**config.mk**
```make
export PLATFORM = asap7
export DESIGN_NAME = serial_cmp_ctrl
export DESIGN_NICKNAME = d
export VERILOG_FILES = /design/src/rtl/cmp_pkg.sv /design/src/rtl/cmp_bit_cell.sv /design/src/rtl/serial_cmp_ctrl.sv
export SDC_FILE = /design/constraint.sdc
export NUM_CORES = 1
export LEC_CHECK = 0
export BUFFER_PORTS_ARGS = -buffer_cell BUFx2_ASAP7_75t_R
export CAP_MARGIN = 0
export CORE_MARGIN = 1.2
export CORE_UTILIZATION = 48
export CORNER = WC
export DETAILED_ROUTE_END_ITERATION = 6
export GPL_ROUTABILITY_DRIVEN = 0
export PLACE_DENSITY = 0.71
export SETUP_SLACK_MARGIN = 30.0
export SYNTH_ARGS = -nofsm -noshare
export SYNTH_HDL_FRONTEND = slang
export SYNTH_HIERARCHICAL = 1
export SYNTH_MINIMUM_KEEP_SIZE = 0
export SYNTH_SLANG_ARGS = --single-unit
```
**constraint.sdc**
```tcl
# times in ps, capacitances in fF
create_clock -name clk -period 1510 [get_ports clk]
set_input_delay 302 -clock clk [delete_from_list [all_inputs] [get_ports clk]]
set_output_delay 302 -clock clk [all_outputs]
set_load 3 [all_outputs]
```
**src/rtl/cmp_pkg.sv**
```systemverilog
`default_nettype none
// ============================================================================
// Module      : cmp_pkg
// Description : Shared definitions for the bit-serial magnitude comparator.
//               FSM state encodings, result encodings ({aeb,agb,alb}) and
//               the bit-index width helper.
// Revision    : 1.0 - initial release
// ============================================================================
package cmp_pkg;

    localparam logic [1:0] c_ST_IDLE = 2'd0;
    localparam logic [1:0] c_ST_RUN  = 2'd1;
    localparam logic [1:0] c_ST_DONE = 2'd2;

    typedef enum logic [1:0] {
        ST_IDLE = c_ST_IDLE,
        ST_RUN  = c_ST_RUN,
        ST_DONE = c_ST_DONE
    } state_t;

    // Result vectors ordered {aeb, agb, alb}
    localparam logic [2:0] c_RES_EQ = 3'b100;
    localparam logic [2:0] c_RES_GT = 3'b010;
    localparam logic [2:0] c_RES_LT = 3'b001;

    // Bit-index width; a 1-bit operand still needs a 1-bit index register
    function automatic int idx_width(input int width);
        return (width > 1) ? $clog2(width) : 1;
    endfunction

endpackage
`default_nettype wire

```
**src/rtl/cmp_bit_cell.sv**
```systemverilog
`default_nettype none
// ============================================================================
// Module      : cmp_bit_cell
// Description : Combinational 1-bit magnitude compare cell.
// Ports       : a, b   - operand bits
//               eq     - a == b
//               gt     - a > b  (a=1, b=0)
//               lt     - a < b  (a=0, b=1)
// Revision    : 1.0 - initial release
// ============================================================================
module cmp_bit_cell (
    input  logic a,
    input  logic b,
    output logic eq,
    output logic gt,
    output logic lt
);

    assign eq = ~(a ^ b);
    assign gt = a & ~b;
    assign lt = ~a & b;

endmodule
`default_nettype wire

```
**src/rtl/serial_cmp_ctrl.sv**
```systemverilog
`default_nettype none
// ============================================================================
// Module      : serial_cmp_ctrl
// Description : Bit-serial unsigned magnitude comparator. Operands are taken
//               over a valid/ready handshake, scanned MSB->LSB one bit per
//               clock through cmp_bit_cell, and the {aeb,agb,alb} result is
//               offered over a valid/ready handshake.
// Ports       : clk, rst            - clock, synchronous active-high reset
//               in_valid/in_ready   - operand handshake (a, b)
//               a, b                - WIDTH-bit unsigned operands
//               out_valid/out_ready - result handshake
//               aeb, agb, alb       - result flags (qualify with out_valid)
//               busy                - high while RUN or DONE
// Parameters  : WIDTH      - operand width (>=1)
//               EARLY_EXIT - 1: stop at the first differing bit
// Revision    : 1.0 - initial release
// ============================================================================
module serial_cmp_ctrl
    import cmp_pkg::*;
#(
    parameter int WIDTH      = 8,
    parameter bit EARLY_EXIT = 1'b1
) (
    input  logic             clk,
    input  logic             rst,
    input  logic             in_valid,
    output logic             in_ready,
    input  logic [WIDTH-1:0] a,
    input  logic [WIDTH-1:0] b,
    output logic             out_valid,
    input  logic             out_ready,
    output logic             aeb,
    output logic             agb,
    output logic             alb,
    output logic             busy
);

    localparam int               c_IDX_W   = idx_width(WIDTH);
    localparam logic [c_IDX_W-1:0] c_IDX_MAX = c_IDX_W'(WIDTH - 1);
    localparam logic [c_IDX_W-1:0] c_IDX_ONE = c_IDX_W'(1);

    state_t               r_state;
    state_t               w_state_nxt;
    logic [WIDTH-1:0]     r_a;
    logic [WIDTH-1:0]     r_b;
    logic [c_IDX_W-1:0]   r_idx;
    logic                 r_decided;
    logic [1:0]           r_first;      // {gt,lt} of the first differing bit
    logic [2:0]           r_res;        // {aeb,agb,alb}

    logic [WIDTH-1:0]     w_a_sh;
    logic [WIDTH-1:0]     w_b_sh;
    logic                 w_eq;
    logic                 w_gt;
    logic                 w_lt;
    logic                 w_latch;
    logic [2:0]           w_res_nxt;

    // Shift instead of a variable part-select so WIDTH=1 needs no special case
    assign w_a_sh = r_a >> r_idx;
    assign w_b_sh = r_b >> r_idx;

    cmp_bit_cell u_cell (
        .a  (w_a_sh[0]),
        .b  (w_b_sh[0]),
        .eq (w_eq),
        .gt (w_gt),
        .lt (w_lt)
    );

    // ------------------------------------------------------------------
    // FSM state register
    // ------------------------------------------------------------------
    always_ff @(posedge clk) begin
        if (rst) begin
            r_state <= ST_IDLE;
        end else begin
            r_state <= w_state_nxt;
        end
    end

    // ------------------------------------------------------------------
    // Next state and result selection
    // ------------------------------------------------------------------
    always_comb begin
        w_state_nxt = r_state;
        w_latch     = 1'b0;
        w_res_nxt   = r_res;
        case (r_state)
            ST_IDLE: begin
                if (in_valid) begin
                    w_state_nxt = ST_RUN;
                end
            end
            ST_RUN: begin
                if (EARLY_EXIT && !w_eq) begin
                    w_latch     = 1'b1;
                    w_res_nxt   = {1'b0, w_gt, w_lt};
                    w_state_nxt = ST_DONE;
                end else if (r_idx == '0) begin
                    w_latch     = 1'b1;
                    // The first differing bit wins; a difference on the LSB
                    // itself has not reached the sticky flag yet.
                    if (r_decided) begin
                        w_res_nxt = {1'b0, r_first};
                    end else if (!w_eq) begin
                        w_res_nxt = {1'b0, w_gt, w_lt};
                    end else begin
                        w_res_nxt = c_RES_EQ;
                    end
                    w_state_nxt = ST_DONE;
                end
            end
            ST_DONE: begin
                if (out_ready) begin
                    w_state_nxt = ST_IDLE;
                end
            end
            default: begin
                w_state_nxt = ST_IDLE;
            end
        endcase
    end

    // ------------------------------------------------------------------
    // Operand, index, decided-flag and result registers
    // ------------------------------------------------------------------
    always_ff @(posedge clk) begin
        if (rst) begin
            r_a       <= '0;
            r_b       <= '0;
            r_idx     <= '0;
            r_decided <= 1'b0;
            r_first   <= 2'b00;
            r_res     <= 3'b000;
        end else begin
            if (w_latch) begin
                r_res <= w_res_nxt;
            end
            case (r_state)
                ST_IDLE: begin
                    if (in_valid) begin
                        r_a       <= a;
                        r_b       <= b;
                        r_idx     <= c_IDX_MAX;
                        r_decided <= 1'b0;
                        r_first   <= 2'b00;
                    end
                end
                ST_RUN: begin
                    if (!w_eq && !r_decided) begin
                        r_decided <= 1'b1;
                        r_first   <= {w_gt, w_lt};
                    end
                    // Exit happens at idx==0, so the index never wraps
                    if (!w_latch) begin
                        r_idx <= r_idx - c_IDX_ONE;
                    end
                end
                default: begin
                end
            endcase
        end
    end

    assign in_ready         = (r_state == ST_IDLE);
    assign out_valid        = (r_state == ST_DONE);
    assign busy             = (r_state == ST_RUN) || (r_state == ST_DONE);
    assign {aeb, agb, alb}  = r_res;

endmodule
`default_nettype wire

```
==> summary.md, run 1 <==
| Metric | Value |
|---|---|
| CTS HTree Levels | `1` |
| Crit path time final | `between 600 and 700 ps` |
| Nets | `roughly 200` |
| Final-report hold violation count | `0` |
| Chip width | `9.111 um` |
| Area share of and/or/nand/nor cells after synthesis | `0.2239` |
| Post-DR wirelength/cell | `1.516 um` |
| CP Class | `flip-flop to flip-flop` |
| Distinct cells, synth | `28` |
| Required time worst endpoint | `1566 ps` |
| Die area | `83.01 um^2` |
| Root cell of the clock tree | `BUFx2` |
| XOR/XNOR share of the synthesized area | `0.02293` |
| Post-CTS sizing | `0` |
| TritonCTS clock tree | `done` |
| Avg Cell Area, Syn | `0.1250 um^2` |
| Synth cell count leaders | `27 x DFFHQNx1, 26 x OA211x2, 20 x INVx1` |
| Total power | `around 0.000050 W` |
| CTS buffer count | `3` |
| Adder-cell share of the synthesized area | `0` |
| Area fraction in compound gates after synthesis | `0.2272` |
| Sequential-to-total area share from yosys stat | `0.3641` |
| Via Count | `1,341` |
| Post-Route WL | `roughly 340 um` |
| Clock skew | `9.540 ps` |
| Clk sinks | `27` |
| Final core occ | `0.5244` |
| DRT antenna net count | `0` |
| CTS max path bufs | `2` |
| Hold_buf cts | `0` |
| Crit-path cells | `INVx1 > OA211x2 > AO21x1 > OA21x2 > XNOR2x1 > INVx1 > AND4x2 > AND5x1 > AO21x1` |
| Outcome | `complete, no violations` |
| Design Area, Final | `22.57 um^2` |
| Clock transition at path regs | `between 70 and 80 ps` |
| Initial core utilization | `0.5024` |
| CP delay by family, top | `compound AO/OA/AOI/OAI gates` |
| Worst Path Max Fanout | `16` |
| Setup Viol. Count Final | `0` |
| CP max stage cell | `DFFHQNx1` |
| Chip Height | `9.111 um` |
| Via/cell ratio | `6.013` |
| # port buffers | `25` |
| Number of remaining DRC errors | `0` |
| Worst slew margin | `0.3931` |
| Grt total ovfl | `0` |
| Syn_nets | `slightly below 200` |
| Achievable Freq | `1.568 GHz` |
| Post-DP HPWL | `around 250 um` |
| CP Launch Type | `flip-flop` |
| #FFs+latches synth | `27` |
| Layout area overhead | `4.383%` |
| Global-route wire length before repair | `around 580 um` |
| Core area | `between 40 and 50 um^2` |
| Slew @ Worst Pin | `194.2 ps` |
| Ant. Diodes | `0` |
| Mapped Cells | `173` |
| Setup TNS | `0 ps` |
| Top cells by area, synth | `DFFHQNx1 36%, OA211x2 14%, NAND2x1 6.1%` |
| Pwr Density | `2231 mW/mm^2` |
| RSZ-0062 raised after global routing | `no` |
| I/O pin cnt | `26` |
| Largest net degree at the start of global routing | `27` |
| Setup crit end kind | `flip-flop` |
| Largest family of logic cells by synthesized area | `compound AO/OA/AOI/OAI gates` |
| Ys flop type | `DFFHQNx1` |
| Data arrival time of the worst path | `693 ps` |
| Leakage power | `247.6 nW` |
| Row count | `24` |
| Fraction of layout cells with a size suffix above 1 | `0.4400` |
| Final slew viol count | `0` |
| Synth warnings | `33` |
| Largest area contributor in the netlist | `DFFHQNx1` |
| Iter 0 DRT Violations | `48` |
| Max-Cap Viols | `0` |
| Post-synth top area share | `0.3641` |
| Asr flop ratio synth | `0` |
| Mapped cell area | `21.62 um^2` |
| Hold Path Class | `flip-flop to flip-flop` |
| Number of global-route vias before repair | `1,370` |
| DR pass1 iterations | `3` |
| Max incr delay on CP | `173 ps` |
| Count leader, synth | `DFFHQNx1` |
| Max VDD drop | `0.4104 mV` |
| CP bufs+invs | `2` |
| Final period util | `0.4223` |
| Post-CTS setup buffers | `0` |
| Tot GR Track Use | `0.05403` |
| Post-place instance area | `between 20 and 25 um^2` |
| Worst skew pair latency | `77 ps` |
## sequential cells by signal (all words and copies together), names as in the netlist
signal / count
r_idx: 3
r_res: 3
r_first: 2
r_b: 8
r_decided: 1
r_state: 2
r_a: 8
## through the flow
| stage | instances | hold WS (ps) | setup slack (ps) |
|---|---|---|---|
| 3_3_place_gp | 219 | 85.57 | 907.2 |
| 3_5_place_dp | 219 | 85.48 | 889.7 |
| 5_1_grt | 223 | 90.28 | 852.1 |
| 4_1_cts | 223 | 85.43 | 877.7 |
| 6_report | 223 | 85.44 | 872.4 |
| 2_1_floorplan | 173 | 82.47 | 951.8 |
## logic make-up after synthesis
family | after synthesis
AND/OR/NAND/NOR | 52
buffers and inverters | 48
AO/OA/AOI/OAI | 43
flip-flops | 27
XOR/XNOR | 3
## placed cells by master (no fill, tap or decap), types with 2 or more instances in the layout
cell type / instances
NOR2x1: 10
OR3x1: 9
BUFx2: 29
AND4x2: 2
AND5x1: 2
DFFHQNx1: 27
INVx1: 20
AOI21x1: 3
AOI211x1: 2
OA21x2: 5
NAND2x1: 15
OR2x2: 8
AND2x4: 2
OA211x2: 26
AND3x1: 2
AO21x1: 5
## where the power goes
group | switching, W | internal, W
clock network | 0.00000483 | 0.00000211
registers | 0.00000282 | 0.0000205
logic | 0.00000947 | 0.0000104
## worst reg2reg max path, stage delays in order, from the launching register on
cell	delay, ps
DFFHQNx1	173
INVx1	40
OA211x2	66
AO21x1	35
OA21x2	47
XNOR2x1	45
INVx1	43
AND4x2	74
AND5x1	66
AO21x1	27
## final cells by class
class / count / area [um^2]
inverters: 21 / 0.9331
multi-input cells: 98 / 10.25
fillers: 245 / 20.47
flip-flops and latches: 27 / 7.873
clock buffers: 4 / 0.2916
repair buffers: 25 / 1.823
well taps: 48 / 1.400
## path summary, 6_finish.rpt
check	to	start	slack [ps]	cells after the start
worst max-delay path	r_first[1]$_SDFFE_PP0P_	r_idx[0]$_SDFFE_PP0P_	872	9
worst min-delay path	r_res[1]$_SDFFE_PP0P_	r_res[1]$_SDFFE_PP0P_	85	1
worst max register to register	r_first[1]$_SDFFE_PP0P_	r_idx[0]$_SDFFE_PP0P_	872	9
worst min register to register	r_res[1]$_SDFFE_PP0P_	r_res[1]$_SDFFE_PP0P_	85	1
## per-layer routing
metal  global-route usage  part of all wire  routed length, um
M2                 0.1132              0.39                132
M3                 0.1123              0.49                166
M4                0.01684             0.074                 25
M5                0.01862             0.038                 13
M6                      0                 0                  0
M7                      0                 0                  0
Note: power is estimated with default switching activity, not from simulation.
==> run 2, diff against run 1 <==
PLACE_DENSITY = 0.73   (was 0.71)
clock period = 510 ps   (was 1510 ps; I/O delays follow)
==> run 2 against run 1 <==
Against the previous run:
- the flow now finishes with violations (setup timing)
- fmax is 25% higher
- worst setup slack worse by 870 ps
- flip-flop and latch count stayed put
- die area stayed put
- sequential share of layout area is 1.7 points lower
- combinational power grew to 3.6 times the previous value
- critical path type unchanged
==> summary.md, run 2 (synthesis gave the netlist of run 1 again) <==
| Metric | Value |
|---|---|
| Outcome | `finished with violations` |
| Failing checks | `setup timing` |
| Nets | `210 (+7.1%)` |
| RSZ-0062 raised after global routing | `yes` |
| Core area | `43.04 um^2 (unchanged)` |
| WHS Endpoint | `r_state[1]$_SDFFE_PP0P_` |
| Final core occ | `0.5515 (+0.02710)` |
| Post-DR wirelength/cell | `1.502 um (-0.90%)` |
| Hold Path Class | `input port to flip-flop` |
| Capturing point of the worst reg2reg path | `r_idx[0]$_SDFFE_PP0P_` |
| Ant. Diodes | `0 (unchanged)` |
| Leakage power | `267.1 nW (+7.9%)` |
| Hold_ws | `48.61 ps (-36.83 ps)` |
| Most common cell after layout, fill and taps aside | `BUFx2` |
| Via/cell ratio | `6.080 (+1.1%)` |
| Max incr delay on CP | `106 ps (-67 ps)` |
| CP max stage cell | `DFFHQNx1` |
| Gr busiest metal | `M2` |
| Slew @ Worst Pin | `157.8 ps (-36.44 ps)` |
| Row count | `24 (unchanged)` |
| Launching point of the worst reg2reg path | `r_idx[1]$_SDFFE_PP0P_` |
| TritonCTS clock tree | `done` |
| CP Class | `flip-flop to flip-flop` |
| Die area | `83.01 um^2 (unchanged)` |
| Iter 0 DRT Violations | `35 (-27%)` |
| Initial core utilization | `0.5024 (unchanged)` |
| M3 Use GR | `0.1099 (-0.002364)` |
| Final-report hold violation count | `0 (unchanged)` |
| Post-Route WL | `356 um (+5.3%)` |
| Post-DP HPWL | `268.6 um (+5.8%)` |
| Logic pwr share | `0.455 (+0.057)` |
| CTS buffer count | `3 (unchanged)` |
| Setup crit end kind | `flip-flop` |
| Number of global-route vias before repair | `1,385 (+1.1%)` |
| DRT antenna net count | `0 (unchanged)` |
| Clock power frac | `0.129 (-0.009)` |
| Required time worst endpoint | `565 ps (-1001 ps)` |
| I/O pin cnt | `26 (unchanged)` |
| Switching power share of the total | `0.3368 (-0.003138)` |
| Largest net degree at the start of global routing | `27 (unchanged)` |
| Worst Path Max Fanout | `9 (-7)` |
| WL M2 | `131 um (-0.76%)` |
| Via Count | `1,441 (+7.5%)` |
| Int Pwr | `0.0001057 W (+220%)` |
| Max-Cap Viols | `0 (unchanged)` |
| Root cell of the clock tree | `BUFx2` |
| Sequential Power Share | `0.416 (-0.048)` |
| Fraction of layout cells with a size suffix above 1 | `0.4868 (+0.04677)` |
| Hold path cells | `3 (+2)` |
| Number of remaining DRC errors | `0 (unchanged)` |
| Most frequent cells in the layout | `38 x BUFx2, 27 x DFFHQNx1, 26 x OA211x2` |
| Tot GR Track Use | `0.05597 (+0.001948)` |
| Setup ws final | `-1.827 ps (-874.2 ps)` |
| Clk sinks | `27 (unchanged)` |
| Chip width | `9.111 um (unchanged)` |
| Layout area overhead | `9.778%` |
| Grt total ovfl | `0 (unchanged)` |
| # port buffers | `25 (unchanged)` |
| FF-to-FF setup slack | `-2 ps (-874 ps)` |
| Worst slew margin | `0.5070 (+0.1139)` |
| M4 WL | `30 um (+20%)` |
| Clock skew | `7.922 ps (-1.618 ps)` |
| DR pass1 iterations | `4 (+1)` |
| Worst-case reg-to-reg path depth | `11 (+2)` |
| CTS max path bufs | `2 (unchanged)` |
| Worst skew pair latency | `76 ps (about the same)` |
| Hold Startpoint | `out_ready` |
| CP Launch Type | `flip-flop` |
| Biggest regs | `r_a (8), r_b (8)` |
| Clock transition at path regs | `71 ps (about the same)` |
| FILL cells | `220 (-10%)` |
| Achievable Freq | `1.954 GHz (+25%)` |
| Crit path time final | `511.8 ps (-125.8 ps)` |
| Final period util | `1.004 (+0.5813)` |
| P_sw | `0.00005380 W (+210%)` |
| M4 global-route usage | `0.01990 (+0.003061)` |
| Pwr Density | `6729 mW/mm^2 (+200%)` |
| Data arrival time of the worst path | `567 ps (-127 ps)` |
| Critical path launch point | `r_idx[1]$_SDFFE_PP0P_` |
| CP dominant cell by count | `OA21x2` |
| WL M3 | `174 um (+4.8%)` |
| Global-route wire length before repair | `589 um (+2.3%)` |
| Crit-path cells | `BUFx6f > NAND2x1 > OA211x2 > AO21x1 > OA21x2 > XNOR2x1 > INVx2 > BUFx2 > OR3x1 > OA21x2 > AOI21x1` |
| M2 usage | `0.1202 (+0.006977)` |
| Setup Viol. Count Final | `1 (+1)` |
| CTS HTree Levels | `1 (unchanged)` |
| Final slew viol count | `0 (unchanged)` |
| Max VDD drop | `1.390 mV (+240%)` |
| Chip Height | `9.111 um (unchanged)` |
## run 2: area by class of cell
class / count / area, um^2 / share of cell area
multi-input combinational: 98 / 10.25 / 0.4318
inverter: 21 / 0.9477 / 0.03993
tap: 48 / 1.400 / 0.05897
timing repair buffer: 39 / 2.974 / 0.1253
clock buffer: 4 / 0.2916 / 0.01229
sequential: 27 / 7.873 / 0.3317
## run 2: repair_timing
action / 4_1_cts / 5_1_grt
hold endpoints to repair: 0 / 0
pin swaps: 6 / 1
endpoints found under the setup margin: 11 / 11
resized for setup: 2 / 1
hold buffers: 0 / 0
setup buffers: 2 / 2
## run 2: critical path: cells and delay by family, from the launching register on
kind	cells	cell delay, ps
DFF	1	106
and+or+nand+nor	2	64
xor gates and xnor gates	1	27
buffers and inverters	3	98
AOI/OAI and AO/OA	5	194
## run 2: worst max path at each step
stage / endpoint / slack (ps) / depth (start not counted)
2_1_floorplan: r_first[1]$_SDFFE_PP0P_ / -21 / 9
3_3_place_gp: r_first[1]$_SDFFE_PP0P_ / 6 / 10
3_5_place_dp: r_first[1]$_SDFFE_PP0P_ / -5 / 10
4_1_cts: r_first[1]$_SDFFE_PP0P_ / 4 / 10
5_1_grt: r_first[1]$_SDFFE_PP0P_ / -17 / 10
6_report: r_idx[0]$_SDFFE_PP0P_ / -2 / 11
## run 2: power by group through the flow
stage          Sequential [W]  Clock (W)  Combinational [W]
2_1_floorplan       0.0000672          0          0.0000639
3_3_place_gp        0.0000684          0          0.0000662
3_5_place_dp        0.0000685          0          0.0000673
4_1_cts             0.0000664  0.0000208          0.0000690
5_1_grt             0.0000671  0.0000225          0.0000765
6_report            0.0000665  0.0000207          0.0000726
## run 2: metal layers
layer | part of all wire | up-vias
M1 | - | 594
M2 | 0.37 | 753
M3 | 0.49 | 75
M4 | 0.084 | 19
M5 | 0.053 | 0
M6 | 0 | 0
M7 | 0 | -
## run 2: per-stage QoR
| step | cell area (um^2) | setup WS (ps) | power (W) | cells | TNS, ps |
|---|---|---|---|---|---|
| 3_5_place_dp | 23.09 | -5.361 | 0.0001359 | 229 | -5.361 |
| 3_3_place_gp | 23.09 | 5.771 | 0.0001346 | 229 | 0 |
| 4_1_cts | 23.56 | 4.219 | 0.0001563 | 235 | 0 |
| 5_1_grt | 23.74 | -17.27 | 0.0001661 | 237 | -83.62 |
| 6_report | 23.74 | -1.827 | 0.0001597 | 237 | -1.827 |
| 2_1_floorplan | 21.68 | -21.48 | 0.0001311 | 173 | -21.48 |
